**src/rtl/wallace_mult_pipe.sv**
```systemverilog
// -----------------------------------------------------------------------------
// wallace_mult_pipe
//
// Pipelined Wallace-tree multiplier with a per-operation signed/unsigned mode
// and valid/ready flow control. This is the shared multiply datapath for the
// arithmetic units.
//
// Parameters
//   WIDTH  : operand width in bits (8, 16, 32 or 64)
//   STAGES : pipeline registers between accept and out_valid (1..4)
//
// Ports
//   clk         rising-edge clock
//   rst         synchronous active-high reset (control state and p)
//   in_valid    operand pair present on a, b, signed_mode
//   in_ready    block accepts this cycle (combinational from out_valid/out_ready)
//   signed_mode 1 = two's-complement operands, 0 = unsigned
//   a, b        multiplicand / multiplier
//   out_valid   p holds a valid product
//   out_ready   consumer accepts p
//   p           low 2*WIDTH bits of the exact product
//
// Structure
//   Operands are extended to WIDTH+1 bits (sign or zero). WIDTH partial-product
//   rows come from the low bits of b; the extended sign bit of b carries
//   negative weight, so its row is added as the one's complement of
//   (a << WIDTH) plus a +1 correction row. That gives WIDTH+2 rows, which are
//   reduced by row-wise 3:2 carry-save layers down to two rows, then summed by
//   a carry-propagate adder into p. The CSA layers are split across the
//   pipeline stages as evenly as possible; stage 0 also forms the partial
//   products and the last stage also holds the final adder.
// -----------------------------------------------------------------------------
module wallace_mult_pipe #(
  parameter int WIDTH  = 32,
  parameter int STAGES = 3
) (
  input  logic                 clk,
  input  logic                 rst,
  input  logic                 in_valid,
  output logic                 in_ready,
  input  logic                 signed_mode,
  input  logic [WIDTH-1:0]     a,
  input  logic [WIDTH-1:0]     b,
  output logic                 out_valid,
  input  logic                 out_ready,
  output logic [2*WIDTH-1:0]   p
);

  localparam int PW  = 2 * WIDTH;   // product width
  localparam int NPP = WIDTH + 2;   // partial-product rows incl. sign correction

  typedef logic [NPP-1:0][PW-1:0] rows_t;

  // Row count left after k row-wise 3:2 layers starting from NPP rows.
  function automatic int rows_after(input int k);
    int n;
    n = NPP;
    for (int l = 0; l < 64; l++) begin
      if (l < k) n = 2 * (n / 3) + (n % 3);
    end
    return n;
  endfunction

  // Number of 3:2 layers needed to bring NPP rows down to two.
  function automatic int count_layers(input int rows);
    int n;
    int l;
    n = rows;
    l = 0;
    for (int i = 0; i < 64; i++) begin
      if (n > 2) begin
        n = 2 * (n / 3) + (n % 3);
        l = l + 1;
      end
    end
    return l;
  endfunction

  localparam int LAYERS     = count_layers(NPP);
  localparam int FINAL_ROWS = rows_after(LAYERS);

  // First CSA layer owned by stage s; stage s runs layers [bound(s), bound(s+1)).
  function automatic int bound(input int s);
    return (LAYERS * s) / STAGES;
  endfunction

  // Apply CSA layers lo..hi-1 to a row set. The running row count is tracked
  // from the tree input so a stage starting mid-tree knows how many rows are
  // live. Rows beyond the live count are always zero.
  function automatic rows_t csa_layers(input rows_t in_rows, input int lo, input int hi);
    rows_t cur;
    rows_t nxt;
    int    n;
    int    g;
    cur = in_rows;
    n   = NPP;
    for (int l = 0; l < LAYERS; l++) begin
      g = n / 3;
      if (l >= lo && l < hi) begin
        nxt = '0;
        for (int i = 0; i < NPP; i++) begin
          if (i < g) begin
            nxt[2*i]   = cur[3*i] ^ cur[3*i+1] ^ cur[3*i+2];
            nxt[2*i+1] = ((cur[3*i]   & cur[3*i+1]) |
                          (cur[3*i]   & cur[3*i+2]) |
                          (cur[3*i+1] & cur[3*i+2])) << 1;
          end else if (i >= 3 * g && i < n) begin
            // Leftover rows that did not fill a 3:2 group pass straight down.
            nxt[i-g] = cur[i];
          end
        end
        cur = nxt;
      end
      n = 2 * g + (n % 3);
    end
    return cur;
  endfunction

  // Whole pipeline moves together; a stalled output freezes every stage.
  logic advance;
  assign advance  = !(out_valid && !out_ready);
  assign in_ready = advance;

  logic              out_valid_q;
  logic [PW-1:0]     p_q;
  assign out_valid = out_valid_q;
  assign p         = p_q;

  // ---------------------------------------------------------------------------
  // Partial-product generation (combinational front of stage 0)
  // ---------------------------------------------------------------------------
  logic signed [WIDTH:0]  a_ext;
  logic signed [WIDTH:0]  b_ext;
  logic signed [PW-1:0]   a_wide;
  rows_t                  pp_rows;

  always_comb begin
    a_ext   = {signed_mode & a[WIDTH-1], a};
    b_ext   = {signed_mode & b[WIDTH-1], b};
    a_wide  = {{(WIDTH-1){a_ext[WIDTH]}}, a_ext};
    pp_rows = '0;
    for (int j = 0; j < WIDTH; j++) begin
      pp_rows[j] = b_ext[j] ? (a_wide << j) : '0;
    end
    // -(a << WIDTH) = ~(a << WIDTH) + 1, split into a row and a +1 row.
    pp_rows[WIDTH]   = b_ext[WIDTH] ? ~(a_wide << WIDTH) : '0;
    pp_rows[WIDTH+1] = {{(PW-1){1'b0}}, b_ext[WIDTH]};
  end

  // ---------------------------------------------------------------------------
  // Pipeline stages
  // ---------------------------------------------------------------------------
  for (genvar s = 0; s < STAGES; s++) begin : g_st
    rows_t in_rows;
    rows_t rows_d;
    logic  vld_in;

    if (s == 0) begin : g_src
      assign in_rows = pp_rows;
      assign vld_in  = in_valid;
    end else begin : g_src
      assign in_rows = g_st[s-1].g_reg.rows_q;
      assign vld_in  = g_st[s-1].g_reg.vld_q;
    end

    assign rows_d = csa_layers(in_rows, bound(s), bound(s + 1));

    if (s < STAGES - 1) begin : g_reg
      // ---- stage boundary: carry-save rows registered ----
      rows_t rows_q;
      logic  vld_q;

      always_ff @(posedge clk) begin
        if (rst) begin
          vld_q <= 1'b0;
        end else if (advance) begin
          vld_q <= vld_in;
        end
      end

      always_ff @(posedge clk) begin
        if (advance) begin
          rows_q <= rows_d;
        end
      end
    end else begin : g_out
      // ---- final boundary: carry-propagate add into p ----
      logic [PW-1:0] p_d;

      always_comb begin
        p_d = '0;
        for (int i = 0; i < NPP; i++) begin
          if (i < FINAL_ROWS) p_d = p_d + rows_d[i];
        end
      end

      // p only loads on a valid result so it keeps its value across bubbles.
      always_ff @(posedge clk) begin
        if (rst) begin
          out_valid_q <= 1'b0;
          p_q         <= '0;
        end else if (advance) begin
          out_valid_q <= vld_in;
          if (vld_in) p_q <= p_d;
        end
      end
    end
  end

endmodule

```
**config.mk**
```make
export PLATFORM = asap7
export DESIGN_NAME = wallace_mult_pipe
export DESIGN_NICKNAME = d
export VERILOG_FILES = /design/src/rtl/wallace_mult_pipe.sv
export SDC_FILE = /design/constraint.sdc
export NUM_CORES = 2
export LEC_CHECK = 0
export BUFFER_PORTS_ARGS = -buffer_cell BUFx3_ASAP7_75t_R
export CAP_MARGIN = 20
export CORE_ASPECT_RATIO = 0.5
export CORE_MARGIN = 2
export CORE_UTILIZATION = 30
export CORNER = BC
export CTS_CLUSTER_SIZE = 24
export DETAILED_ROUTE_END_ITERATION = 12
export HOLD_SLACK_MARGIN = 5.0
export PLACE_DENSITY = 0.46
export SYNTH_ARGS = -nofsm -noshare
export SYNTH_HDL_FRONTEND = slang
export SYNTH_SLANG_ARGS = --single-unit
```
**constraint.sdc**
```tcl
# times in ps, capacitances in fF
create_clock -name clk -period 1145 [get_ports clk]
set_clock_uncertainty 15 [all_clocks]
set_input_delay 57.25 -clock clk [delete_from_list [all_inputs] [get_ports clk]]
set_output_delay 57.25 -clock clk [all_outputs]
set_load 1 [all_outputs]
```
**asap7_excerpts/config.mk**
```make
# Some lines of asap7/config.mk
# The design's config.mk overrides what is set with ?=.
export DONT_USE_CELLS          = *x1p*_ASAP7* *xp*_ASAP7*
export DONT_USE_CELLS          += SDF* ICG*
export MIN_ROUTING_LAYER       ?= M2
export MIN_CLK_ROUTING_LAYER   ?= M4
export MAX_ROUTING_LAYER       ?= M7
```
**asap7_excerpts/tech.lef**
```lef
# Some lines of asap7/lef/asap7_tech_1x_201209.lef
LAYER M1
  TYPE ROUTING ;
  DIRECTION VERTICAL ;
  PITCH 0.036 ;
  WIDTH 0.018 ;
END M1
LAYER M2
  TYPE ROUTING ;
  DIRECTION HORIZONTAL ;
  WIDTH 0.018 ;
  PITCH 0.045 0.036 ;
END M2
LAYER M3
  TYPE ROUTING ;
  DIRECTION VERTICAL ;
  PITCH 0.036 ;
  WIDTH 0.018 ;
END M3
LAYER M4
  TYPE ROUTING ;
  DIRECTION HORIZONTAL ;
  PITCH 0.048 ;
  WIDTH 0.024 ;
END M4
LAYER M5
  TYPE ROUTING ;
  DIRECTION VERTICAL ;
  PITCH 0.048 ;
  WIDTH 0.024 ;
END M5
LAYER M6
  TYPE ROUTING ;
  DIRECTION HORIZONTAL ;
  PITCH 0.064 ;
  WIDTH 0.032 ;
END M6
LAYER M7
  TYPE ROUTING ;
  DIRECTION VERTICAL ;
  PITCH 0.064 ;
  WIDTH 0.032 ;
  TYPE ROUTING ;
  DIRECTION VERTICAL ;
END M7
# Some lines of asap7/lef/asap7sc7p5t_28_R_1x_220121a.lef
SITE asap7sc7p5t
  CLASS CORE ;
  SIZE 0.054 BY 0.270 ;
END asap7sc7p5t
```
**asap7_excerpts/setRC.tcl**
```tcl
# Some lines of asap7/setRC.tcl
# kohm/um and fF/um, for estimates until the routed wires are extracted.
set_layer_rc -layer M2 -resistance 4.62311E-02 -capacitance 1.84542E-01
set_layer_rc -layer M3 -resistance 3.63251E-02 -capacitance 1.53955E-01
set_layer_rc -layer M4 -resistance 2.03083E-02 -capacitance 1.89434E-01
set_layer_rc -layer M5 -resistance 1.93005E-02 -capacitance 1.71593E-01
set_layer_rc -layer M6 -resistance 1.18619E-02 -capacitance 1.76146E-01
set_layer_rc -layer M7 -resistance 1.25311E-02 -capacitance 1.47030E-01
set_wire_rc -signal -resistance 3.23151E-02 -capacitance 1.73323E-01
set_wire_rc -clock -resistance 5.13971E-02 -capacitance 1.44549E-01
```
**asap7_excerpts/cells.lib**
```liberty
/* Parts of the Liberty data used for synthesis and timing (excerpt, values as in the source).
   Cells: for some kinds of gate, the type with the most instances after synthesis. Some cells of
   the worst setup path after layout are included. Delay tables are given for some arcs of that
   path, cut to the rows and columns near its slews and loads. Of an arc's conditions, only those
   that set its delay on the path are kept. Units and nominal conditions, the same in each file, are
   given once. Other cells, attributes and tables are omitted. */
/* asap7/lib/NLDM/asap7sc7p5t_INVBUF_RVT_FF_nldm_220122.lib.gz */
library (asap7sc7p5t_INVBUF_RVT_FF_nldm_211120) {
  delay_model : table_lookup;
  capacitive_load_unit (1,ff);
  leakage_power_unit : "1pW";
  time_unit : "1ps";
  voltage_unit : "1V";
  nom_temperature : 0;
  nom_voltage : 0.77;
  operating_conditions (PVT_0P77V_0C) {
    process : 1;
    temperature : 0;
    voltage : 0.77;
  }
  lu_table_template (delay_template_7x7_x1) {
    variable_1 : input_net_transition;
    variable_2 : total_output_net_capacitance;
  }
  cell (INVx1_ASAP7_75t_R) {
    area : 0.04374;
    leakage_power () {
      value : 32.6162;
    }
    pin (Y) {
      direction : output;
      function : "!A";
      timing () {
        related_pin : "A";
        timing_sense : negative_unate;
        timing_type : combinational;
        cell_rise (delay_template_7x7_x1) {
          index_1 ("10, 20, 40, 80, 160, 320");
          index_2 ("0.72, 1.44, 2.88");
          values ( \
            "6.61307, 8.77241, 12.5882", \
            "8.68634, 11.5546, 16.0743", \
            "11.5826, 15.3862, 21.4407", \
            "15.5679, 20.7902, 28.861", \
            "21.3729, 28.3053, 39.0587", \
            "30.1036, 39.2435, 53.6985" \
          );
        }
      }
    }
    pin (A) {
      direction : input;
      capacitance : 0.683716;
    }
  }
}
/* asap7/lib/NLDM/asap7sc7p5t_SIMPLE_RVT_FF_nldm_211120.lib.gz */
library (asap7sc7p5t_SIMPLE_RVT_FF_nldm_250407) {
  lu_table_template (delay_template_7x7) {
    variable_1 : input_net_transition;
    variable_2 : total_output_net_capacitance;
  }
  cell (AND2x2_ASAP7_75t_R) {
    area : 0.08748;
    cell_leakage_power : 91.3895;
    leakage_power () {
      value : 91.3895;
    }
    pin (Y) {
      direction : output;
      function : "(A * B)";
      timing () {
        related_pin : "A";
        timing_sense : positive_unate;
        timing_type : combinational;
        cell_fall (delay_template_7x7) {
          index_1 ("20, 40");
          index_2 ("1.44, 2.88");
          values ( \
            "19.8157, 22.0731", \
            "25.0816, 27.4386" \
          );
        }
      }
    }
    pin (A) {
      direction : input;
      capacitance : 0.565527;
    }
    pin (B) {
      direction : input;
      capacitance : 0.577011;
    }
  }
  cell (FAx1_ASAP7_75t_R) {
    area : 0.20412;
    cell_leakage_power : 145.43;
    leakage_power () {
      value : 145.43;
    }
    pin (CON) {
      direction : output;
      function : "(!A * !B) + (!A * !CI) + (!B * !CI)";
    }
    pin (SN) {
      direction : output;
      function : "(A * B * !CI) + (A * !B * CI) + (!A * B * CI) + (!A * !B * !CI)";
      timing () {
        related_pin : "CON";
        timing_sense : negative_unate;
        timing_type : combinational_fall;
        when : "(A * B * !CI)";
        cell_fall (delay_template_7x7) {
          index_1 ("20, 40");
          index_2 ("0.72, 1.44");
          values ( \
            "10.9948, 13.9784", \
            "13.8285, 17.8343" \
          );
        }
      }
    }
    pin (A) {
      direction : input;
      capacitance : 2.04328;
    }
    pin (B) {
      direction : input;
      capacitance : 2.24198;
    }
    pin (CI) {
      direction : input;
      capacitance : 1.65129;
    }
  }
  cell (NAND2x1_ASAP7_75t_R) {
    area : 0.08748;
    pin (Y) {
      direction : output;
      function : "(!A) + (!B)";
      timing () {
        related_pin : "A";
        timing_sense : negative_unate;
        timing_type : combinational;
        cell_fall (delay_template_7x7) {
          index_1 ("20, 40");
          index_2 ("0.72, 1.44");
          values ( \
            "7.63134, 9.55224", \
            "8.94421, 11.3913" \
          );
        }
      }
    }
    pin (A) {
      direction : input;
      capacitance : 1.07898;
    }
    pin (B) {
      direction : input;
      capacitance : 1.08055;
    }
  }
}
/* asap7/lib/NLDM/asap7sc7p5t_SEQ_RVT_FF_nldm_220123.lib */
library (asap7sc7p5t_SEQ_RVT_FF_nldm_220123) {
  lu_table_template (delay_template_7x7) {
    variable_1 : input_net_transition;
    variable_2 : total_output_net_capacitance;
  }
  cell (DFFHQNx1_ASAP7_75t_R) {
    area : 0.2916;
    pin (QN) {
      direction : output;
      function : "IQN";
      timing () {
        related_pin : "CLK";
        timing_sense : non_unate;
        timing_type : rising_edge;
        cell_rise (delay_template_7x7) {
          index_1 ("5, 10, 20");
          index_2 ("0.72, 1.44, 2.88");
          values ( \
            "33.7549, 37.0862, 42.5329", \
            "35.3278, 38.6193, 44.0722", \
            "37.8917, 41.225, 46.6707" \
          );
        }
      }
    }
    pin (CLK) {
      direction : input;
      capacitance : 0.52201;
    }
    pin (D) {
      direction : input;
      capacitance : 0.62135;
    }
    ff (IQN,IQNN) {
      clocked_on : "CLK";
      next_state : "!D";
    }
  }
}
```
The excerpt's cells in the synthesized netlist.
Instances and area: INVx1 (number 1115, total area 48.770 sq um); FAx1 (number 1014, total area 206.978 sq um); AND2x2 (number 942, total area 82.406 sq um); NAND2x1 (number 872, total area 76.283 sq um); DFFHQNx1 (number 848, total area 247.277 sq um); types not in the excerpt (34) (number 2562, total area 271.771 sq um); total (number 7353, total area 933.484 sq um).

Worst setup path after layout, arc by arc. Loads are pin plus wire capacitance. Wire resistance can move a delay away from a plain table lookup.

Path kind: reg2reg. Clock arrival at the launching flip-flop: 78.3 ps.

Arc by arc: DFFHQNx1 (timing arc CLK->QN, edges rise->rise, wire delay to the input 0.0 ps, slew at the input 13.8 ps, fanout 1, load capacitance 0.70 fF, arc delay 36.2 ps, arrival at the output 114.5 ps); INVx1 (timing arc A->Y, edges rise->fall, wire delay to the input 0.0 ps, slew at the input 12.2 ps, fanout 2, load capacitance 3.18 fF, arc delay 12.6 ps, arrival at the output 127.1 ps); FAx1 (timing arc B->CON, edges fall->rise, wire delay to the input 0.2 ps, slew at the input 18.6 ps, fanout 1, load capacitance 0.81 fF, arc delay 19.3 ps, arrival at the output 146.6 ps); FAx1 (timing arc CON->SN, edges rise->fall, wire delay to the input 0.0 ps, slew at the input 26.5 ps, fanout 1, load capacitance 0.72 fF, arc delay 11.9 ps, arrival at the output 158.5 ps); INVx1 (timing arc A->Y, edges fall->rise, wire delay to the input 0.1 ps, slew at the input 20.7 ps, fanout 1, load capacitance 2.29 fF, arc delay 14.3 ps, arrival at the output 172.9 ps); FAx1 (timing arc B->SN, edges rise->fall, wire delay to the input 0.1 ps, slew at the input 18.8 ps, fanout 4, load capacitance 3.88 fF, arc delay 67.9 ps, arrival at the output 241.0 ps); INVx1 (timing arc A->Y, edges fall->rise, wire delay to the input 0.6 ps, slew at the input 80.1 ps, fanout 2, load capacitance 1.26 fF, arc delay 19.4 ps, arrival at the output 260.9 ps); AND2x2 (timing arc B->Y, edges rise->rise, wire delay to the input 0.1 ps, slew at the input 23.7 ps, fanout 1, load capacitance 2.07 fF, arc delay 20.4 ps, arrival at the output 281.4 ps); FAx1 (timing arc A->SN, edges rise->rise, wire delay to the input 0.1 ps, slew at the input 11.4 ps, fanout 5, load capacitance 6.42 fF, arc delay 92.8 ps, arrival at the output 374.4 ps); INVx1 (timing arc A->Y, edges rise->fall, wire delay to the input 0.8 ps, slew at the input 134.6 ps, fanout 1, load capacitance 0.61 fF, arc delay 12.3 ps, arrival at the output 387.5 ps); AND2x2 (timing arc A->Y, edges fall->fall, wire delay to the input 0.0 ps, slew at the input 21.0 ps, fanout 2, load capacitance 2.06 fF, arc delay 21.0 ps, arrival at the output 408.5 ps); AO21x1 (timing arc A2->Y, edges fall->fall, wire delay to the input 0.1 ps, slew at the input 9.1 ps, fanout 1, load capacitance 1.42 fF, arc delay 16.7 ps, arrival at the output 425.4 ps); AOI22x1 (timing arc A2->Y, edges fall->rise, wire delay to the input 0.1 ps, slew at the input 12.1 ps, fanout 2, load capacitance 3.37 fF, arc delay 17.1 ps, arrival at the output 442.5 ps); NAND2x1 (timing arc A->Y, edges rise->fall, wire delay to the input 0.9 ps, slew at the input 36.8 ps, fanout 1, load capacitance 0.71 fF, arc delay 8.7 ps, arrival at the output 452.2 ps); AO21x1 (timing arc B->Y, edges fall->fall, wire delay to the input 0.1 ps, slew at the input 9.6 ps, fanout 2, load capacitance 1.43 fF, arc delay 18.1 ps, arrival at the output 470.3 ps); AO221x1 (timing arc B2->Y, edges fall->fall, wire delay to the input 0.1 ps, slew at the input 10.7 ps, fanout 3, load capacitance 3.40 fF, arc delay 29.0 ps, arrival at the output 499.4 ps); AO21x1 (timing arc A2->Y, edges fall->fall, wire delay to the input 0.4 ps, slew at the input 22.4 ps, fanout 2, load capacitance 1.74 fF, arc delay 20.8 ps, arrival at the output 520.6 ps); OA211x2 (timing arc A1->Y, edges fall->fall, wire delay to the input 0.2 ps, slew at the input 12.5 ps, fanout 2, load capacitance 1.90 fF, arc delay 24.8 ps, arrival at the output 545.6 ps); OR4x1 (timing arc C->Y, edges fall->fall, wire delay to the input 0.2 ps, slew at the input 12.4 ps, fanout 1, load capacitance 0.58 fF, arc delay 25.7 ps, arrival at the output 571.5 ps); OA211x2 (timing arc B->Y, edges fall->fall, wire delay to the input 0.1 ps, slew at the input 10.6 ps, fanout 1, load capacitance 0.68 fF, arc delay 25.8 ps, arrival at the output 597.3 ps).

Arrival time: 597.4 ps. Required time: 1198.4 ps. Path slack: 601.0 ps.

==> reports/summary.txt <==
Result of the run: complete, but fails checks
Violated checks: slew limit
RSZ-0062 raised after global routing: false
Total inserted antenna cells: 0
Max cap viols: 0
Number of input and output port buffers inserted: 134
Clock Tree Buf Depth: 3
Fraction of the mapped netlist area in compound gates: 0.130
Cell area after technology mapping: 933 sq um
Global-route usage over all layers: 0.0811
Main combinational cell family by area after synthesis: adder cells
Share of final-layout standard cells stronger than drive strength 1: 0.298
Final setup fails: 0
M3 WL post-DR: 10.8 mm
Clk slew on worst S/H paths: 14 ps
Vias per cell: 7.64
Hold Path Class: primary input to flip-flop
Count of state elements after synthesis: 848
Most frequently used flop master after synthesis: DFFHQNx1_ASAP7_75t_R
Area fraction in and, or, nand and nor cells after synthesis: 0.215
Final hold vios: 0
Later-pin clock latency in the skew report: 82 ps
Biggest fanout along the worst timing path: 5
Number of slew-limit violations in the final report: 9
Xor/xnor share of the synthesized area: 0.0629
Floorplan row count: 145
Setup total negative slack: 0 ps
Pin count of the biggest net entering global routing: 107
Starting utilization of the core area: 0.303
Final antenna-violating net count: 0
Synthesis Warnings: 1
Worst EP arrival: 597 ps
Width of the die: 82.9 um
Area of the core: 3080 sq um
Endpoint class of the critical path: flip-flop
Number of ports placed on the die boundary: 135
Type of the setup path with the least slack: flip-flop to flip-flop
M2 WL: 11.6 mm
Syn Inst Count: 7,353
Growth of design area from synthesis to finish: 2.48%
Global-route wire length before repair: 35.6 mm
HPWL after detailed placement: 18.5 mm
Via count of the first global-routing pass: 52,700
Tightest slew margin relative to the limit: -0.00820
RePlAce Congestion: 0.567
Wirelength per Cell: 3.21 um
Post-synth cell types: 39
CTS H-Tree Depth: 2
Data required time at the worst endpoint: 1198 ps
Syn_nets: 8,436
Clock tree from TritonCTS: done
Register area share after synthesis: 0.265
Proportion of register bits with asynchronous set or reset after synthesis: 0
Number of vias after detailed routing: 58,500
Final critical path time including I/O delays and setup: 544 ps
Adder-cell share of the synthesized area: 0.237
Iter 0 DRT Violations: 1,348
Number of clock buffers inserted by TritonCTS: 47
Die outline area: 3600 sq um
Die height: 43.4 um
Total detailed-routing wirelength: 24.6 mm
Syn_area_per_cell: 0.127 sq um
Startpoint type of the worst setup path: flip-flop
Number of detailed-routing iterations run before antenna repair: 4
Post-layout nets: 8,198
Crit share post-route: 0.475
Number of clock sinks seen by CTS: 848
Routed length on M4: 1.80 mm
Overflow left after global routing: 0
Remaining routing DRC violations: 0
Share of Yosys cell area claimed by the top area cell type: 0.265
Most area-consuming cells after synthesis: DFFHQNx1_ASAP7_75t_R (26%), FAx1_ASAP7_75t_R (22%), AND2x2_ASAP7_75t_R (8.8%)
Transition time at the pin with the least slew margin: 323 ps
Achievable Freq: 1840 MHz
Root Buffer Master: BUFx16f_ASAP7_75t_R
Count of fill cells added during filler insertion: 14,400
Post-synthesis cell type with the largest combined area: DFFHQNx1_ASAP7_75t_R
==> kinds of logic (layout without fill, tap and decap cells) <==
logic type / count (synthesis) / count (layout)
and+or+nand+nor: 2270 / 2270
buffers and inverters: 1589 / 1390
AOI/OAI and AO/OA: 1155 / 1155
adders and majority gates: 1125 / 1125
DFF: 848 / 848
xor gates and xnor gates: 366 / 366
==> metrics by stage <==
step / instances / utilization / cell area [sq um] / worst slack (ps) / hold slack (ps)
floorplan: 7353 / - / 933 / 649 / 19.0
global placement: 7562 / 0.301 / 930 / 602 / 19.9
detailed placement: 7562 / 0.301 / 930 / 601 / 20.2
CTS: 7664 / 0.310 / 957 / 591 / 6.74
global route: 7664 / 0.310 / 957 / 576 / 14.7
finish: 7664 / 0.310 / 957 / 601 / 19.2
==> flip-flops by register name (all words and copies together) (netlist names) <==
register           count
g_st.g_reg.vld_q       2
out_valid              1
g_st.g_reg.rows_q    781
p                     64
==> critical path: stages (launching register included) <==
cell	delay [ps]
DFFHQNx1_ASAP7_75t_R	36
INVx1_ASAP7_75t_R	13
FAx1_ASAP7_75t_R	31
INVx1_ASAP7_75t_R	14
FAx1_ASAP7_75t_R	68
INVx1_ASAP7_75t_R	19
AND2x2_ASAP7_75t_R	20
FAx1_ASAP7_75t_R	93
INVx1_ASAP7_75t_R	12
AND2x2_ASAP7_75t_R	21
AO21x1_ASAP7_75t_R	17
AOI22x1_ASAP7_75t_R	17
NAND2x1_ASAP7_75t_R	9
AO21x1_ASAP7_75t_R	18
AO221x1_ASAP7_75t_R	29
AO21x1_ASAP7_75t_R	21
OA211x2_ASAP7_75t_R	25
OR4x1_ASAP7_75t_R	26
OA211x2_ASAP7_75t_R	26
==> area by class of cell <==
cell class	instances	area, sq um	area share
Clock buffer	73	23.5	0.0246
Sequential cell	848	247	0.258
Timing Repair Buffer	187	16.9	0.0176
Clock inverter	15	2.25	0.00235
Multi-Input combinational cell	4916	603	0.630
Tap cell	510	14.9	0.0155
Inverter	1115	48.8	0.0510
==> cells in the mapped netlist (all sizes together) (34+ instances only) <==
cell type / number
AND2: 942
AND3: 121
AO21: 368
AOI21: 309
BUF: 474
DFFHQN: 848
FA: 1014
INV: 1115
MAJ: 111
NAND2: 872
NOR2: 185
OA21: 306
OA211: 74
OAI21: 34
OR2: 51
OR3: 37
XNOR2: 248
XOR2: 118
==> metal layers <==
metal | global-route usage | share of wire
M7 | 0 | 0
M6 | 0 | 0
M4 | 0.0172 | 0.073
M3 | 0.146 | 0.44
M2 | 0.224 | 0.47
M5 | 0.0104 | 0.019
==> final timing paths <==
path | depth (start not counted) | end | slack (ps) | from
worst max-delay path | 18 | p[62]$_SDFFE_PP0P_ | 601 | g_st[1].g_reg.rows_q[92]$_DFFE_PN_
worst min-delay path | 4 | g_st[0].g_reg.rows_q[666]$_DFFE_PN_ | 19 | b[24]
worst max register to register | 18 | p[62]$_SDFFE_PP0P_ | 601 | g_st[1].g_reg.rows_q[92]$_DFFE_PN_
worst min register to register | 1 | g_st[0].g_reg.rows_q[332]$_DFFE_PN_ | 21 | g_st[0].g_reg.rows_q[332]$_DFFE_PN_
==> cell usage in the layout (no fill, tap or decap), types with 14 or more instances in the layout <==
cell type             count
NOR3x1_ASAP7_75t_R       14
OAI21x1_ASAP7_75t_R      34
OA211x2_ASAP7_75t_R      74
BUFx3_ASAP7_75t_R       161
OR3x1_ASAP7_75t_R        37
BUFx24_ASAP7_75t_R       43
NOR2x1_ASAP7_75t_R      184
DFFHQNx1_ASAP7_75t_R    848
NAND2x1_ASAP7_75t_R     871
AO221x1_ASAP7_75t_R      15
XOR2x2_ASAP7_75t_R      118
FAx1_ASAP7_75t_R       1014
AO32x1_ASAP7_75t_R       17
XNOR2x2_ASAP7_75t_R     244
BUFx2_ASAP7_75t_R        25
INVx1_ASAP7_75t_R      1114
AND3x1_ASAP7_75t_R      119
AO21x1_ASAP7_75t_R      368
AND2x2_ASAP7_75t_R      942
AND4x1_ASAP7_75t_R       25
MAJx2_ASAP7_75t_R       111
AOI21x1_ASAP7_75t_R     309
OA21x2_ASAP7_75t_R      306
OR2x2_ASAP7_75t_R        51
==> repair_timing <==
item	CTS	global route
resized for setup	0	0
setup buffers	0	0
hold endpoints to repair	23	0
hold buffers	14	0
Power is not shown: default switching activity piles up to over one toggle a cycle in this logic, so the estimate is an artifact.
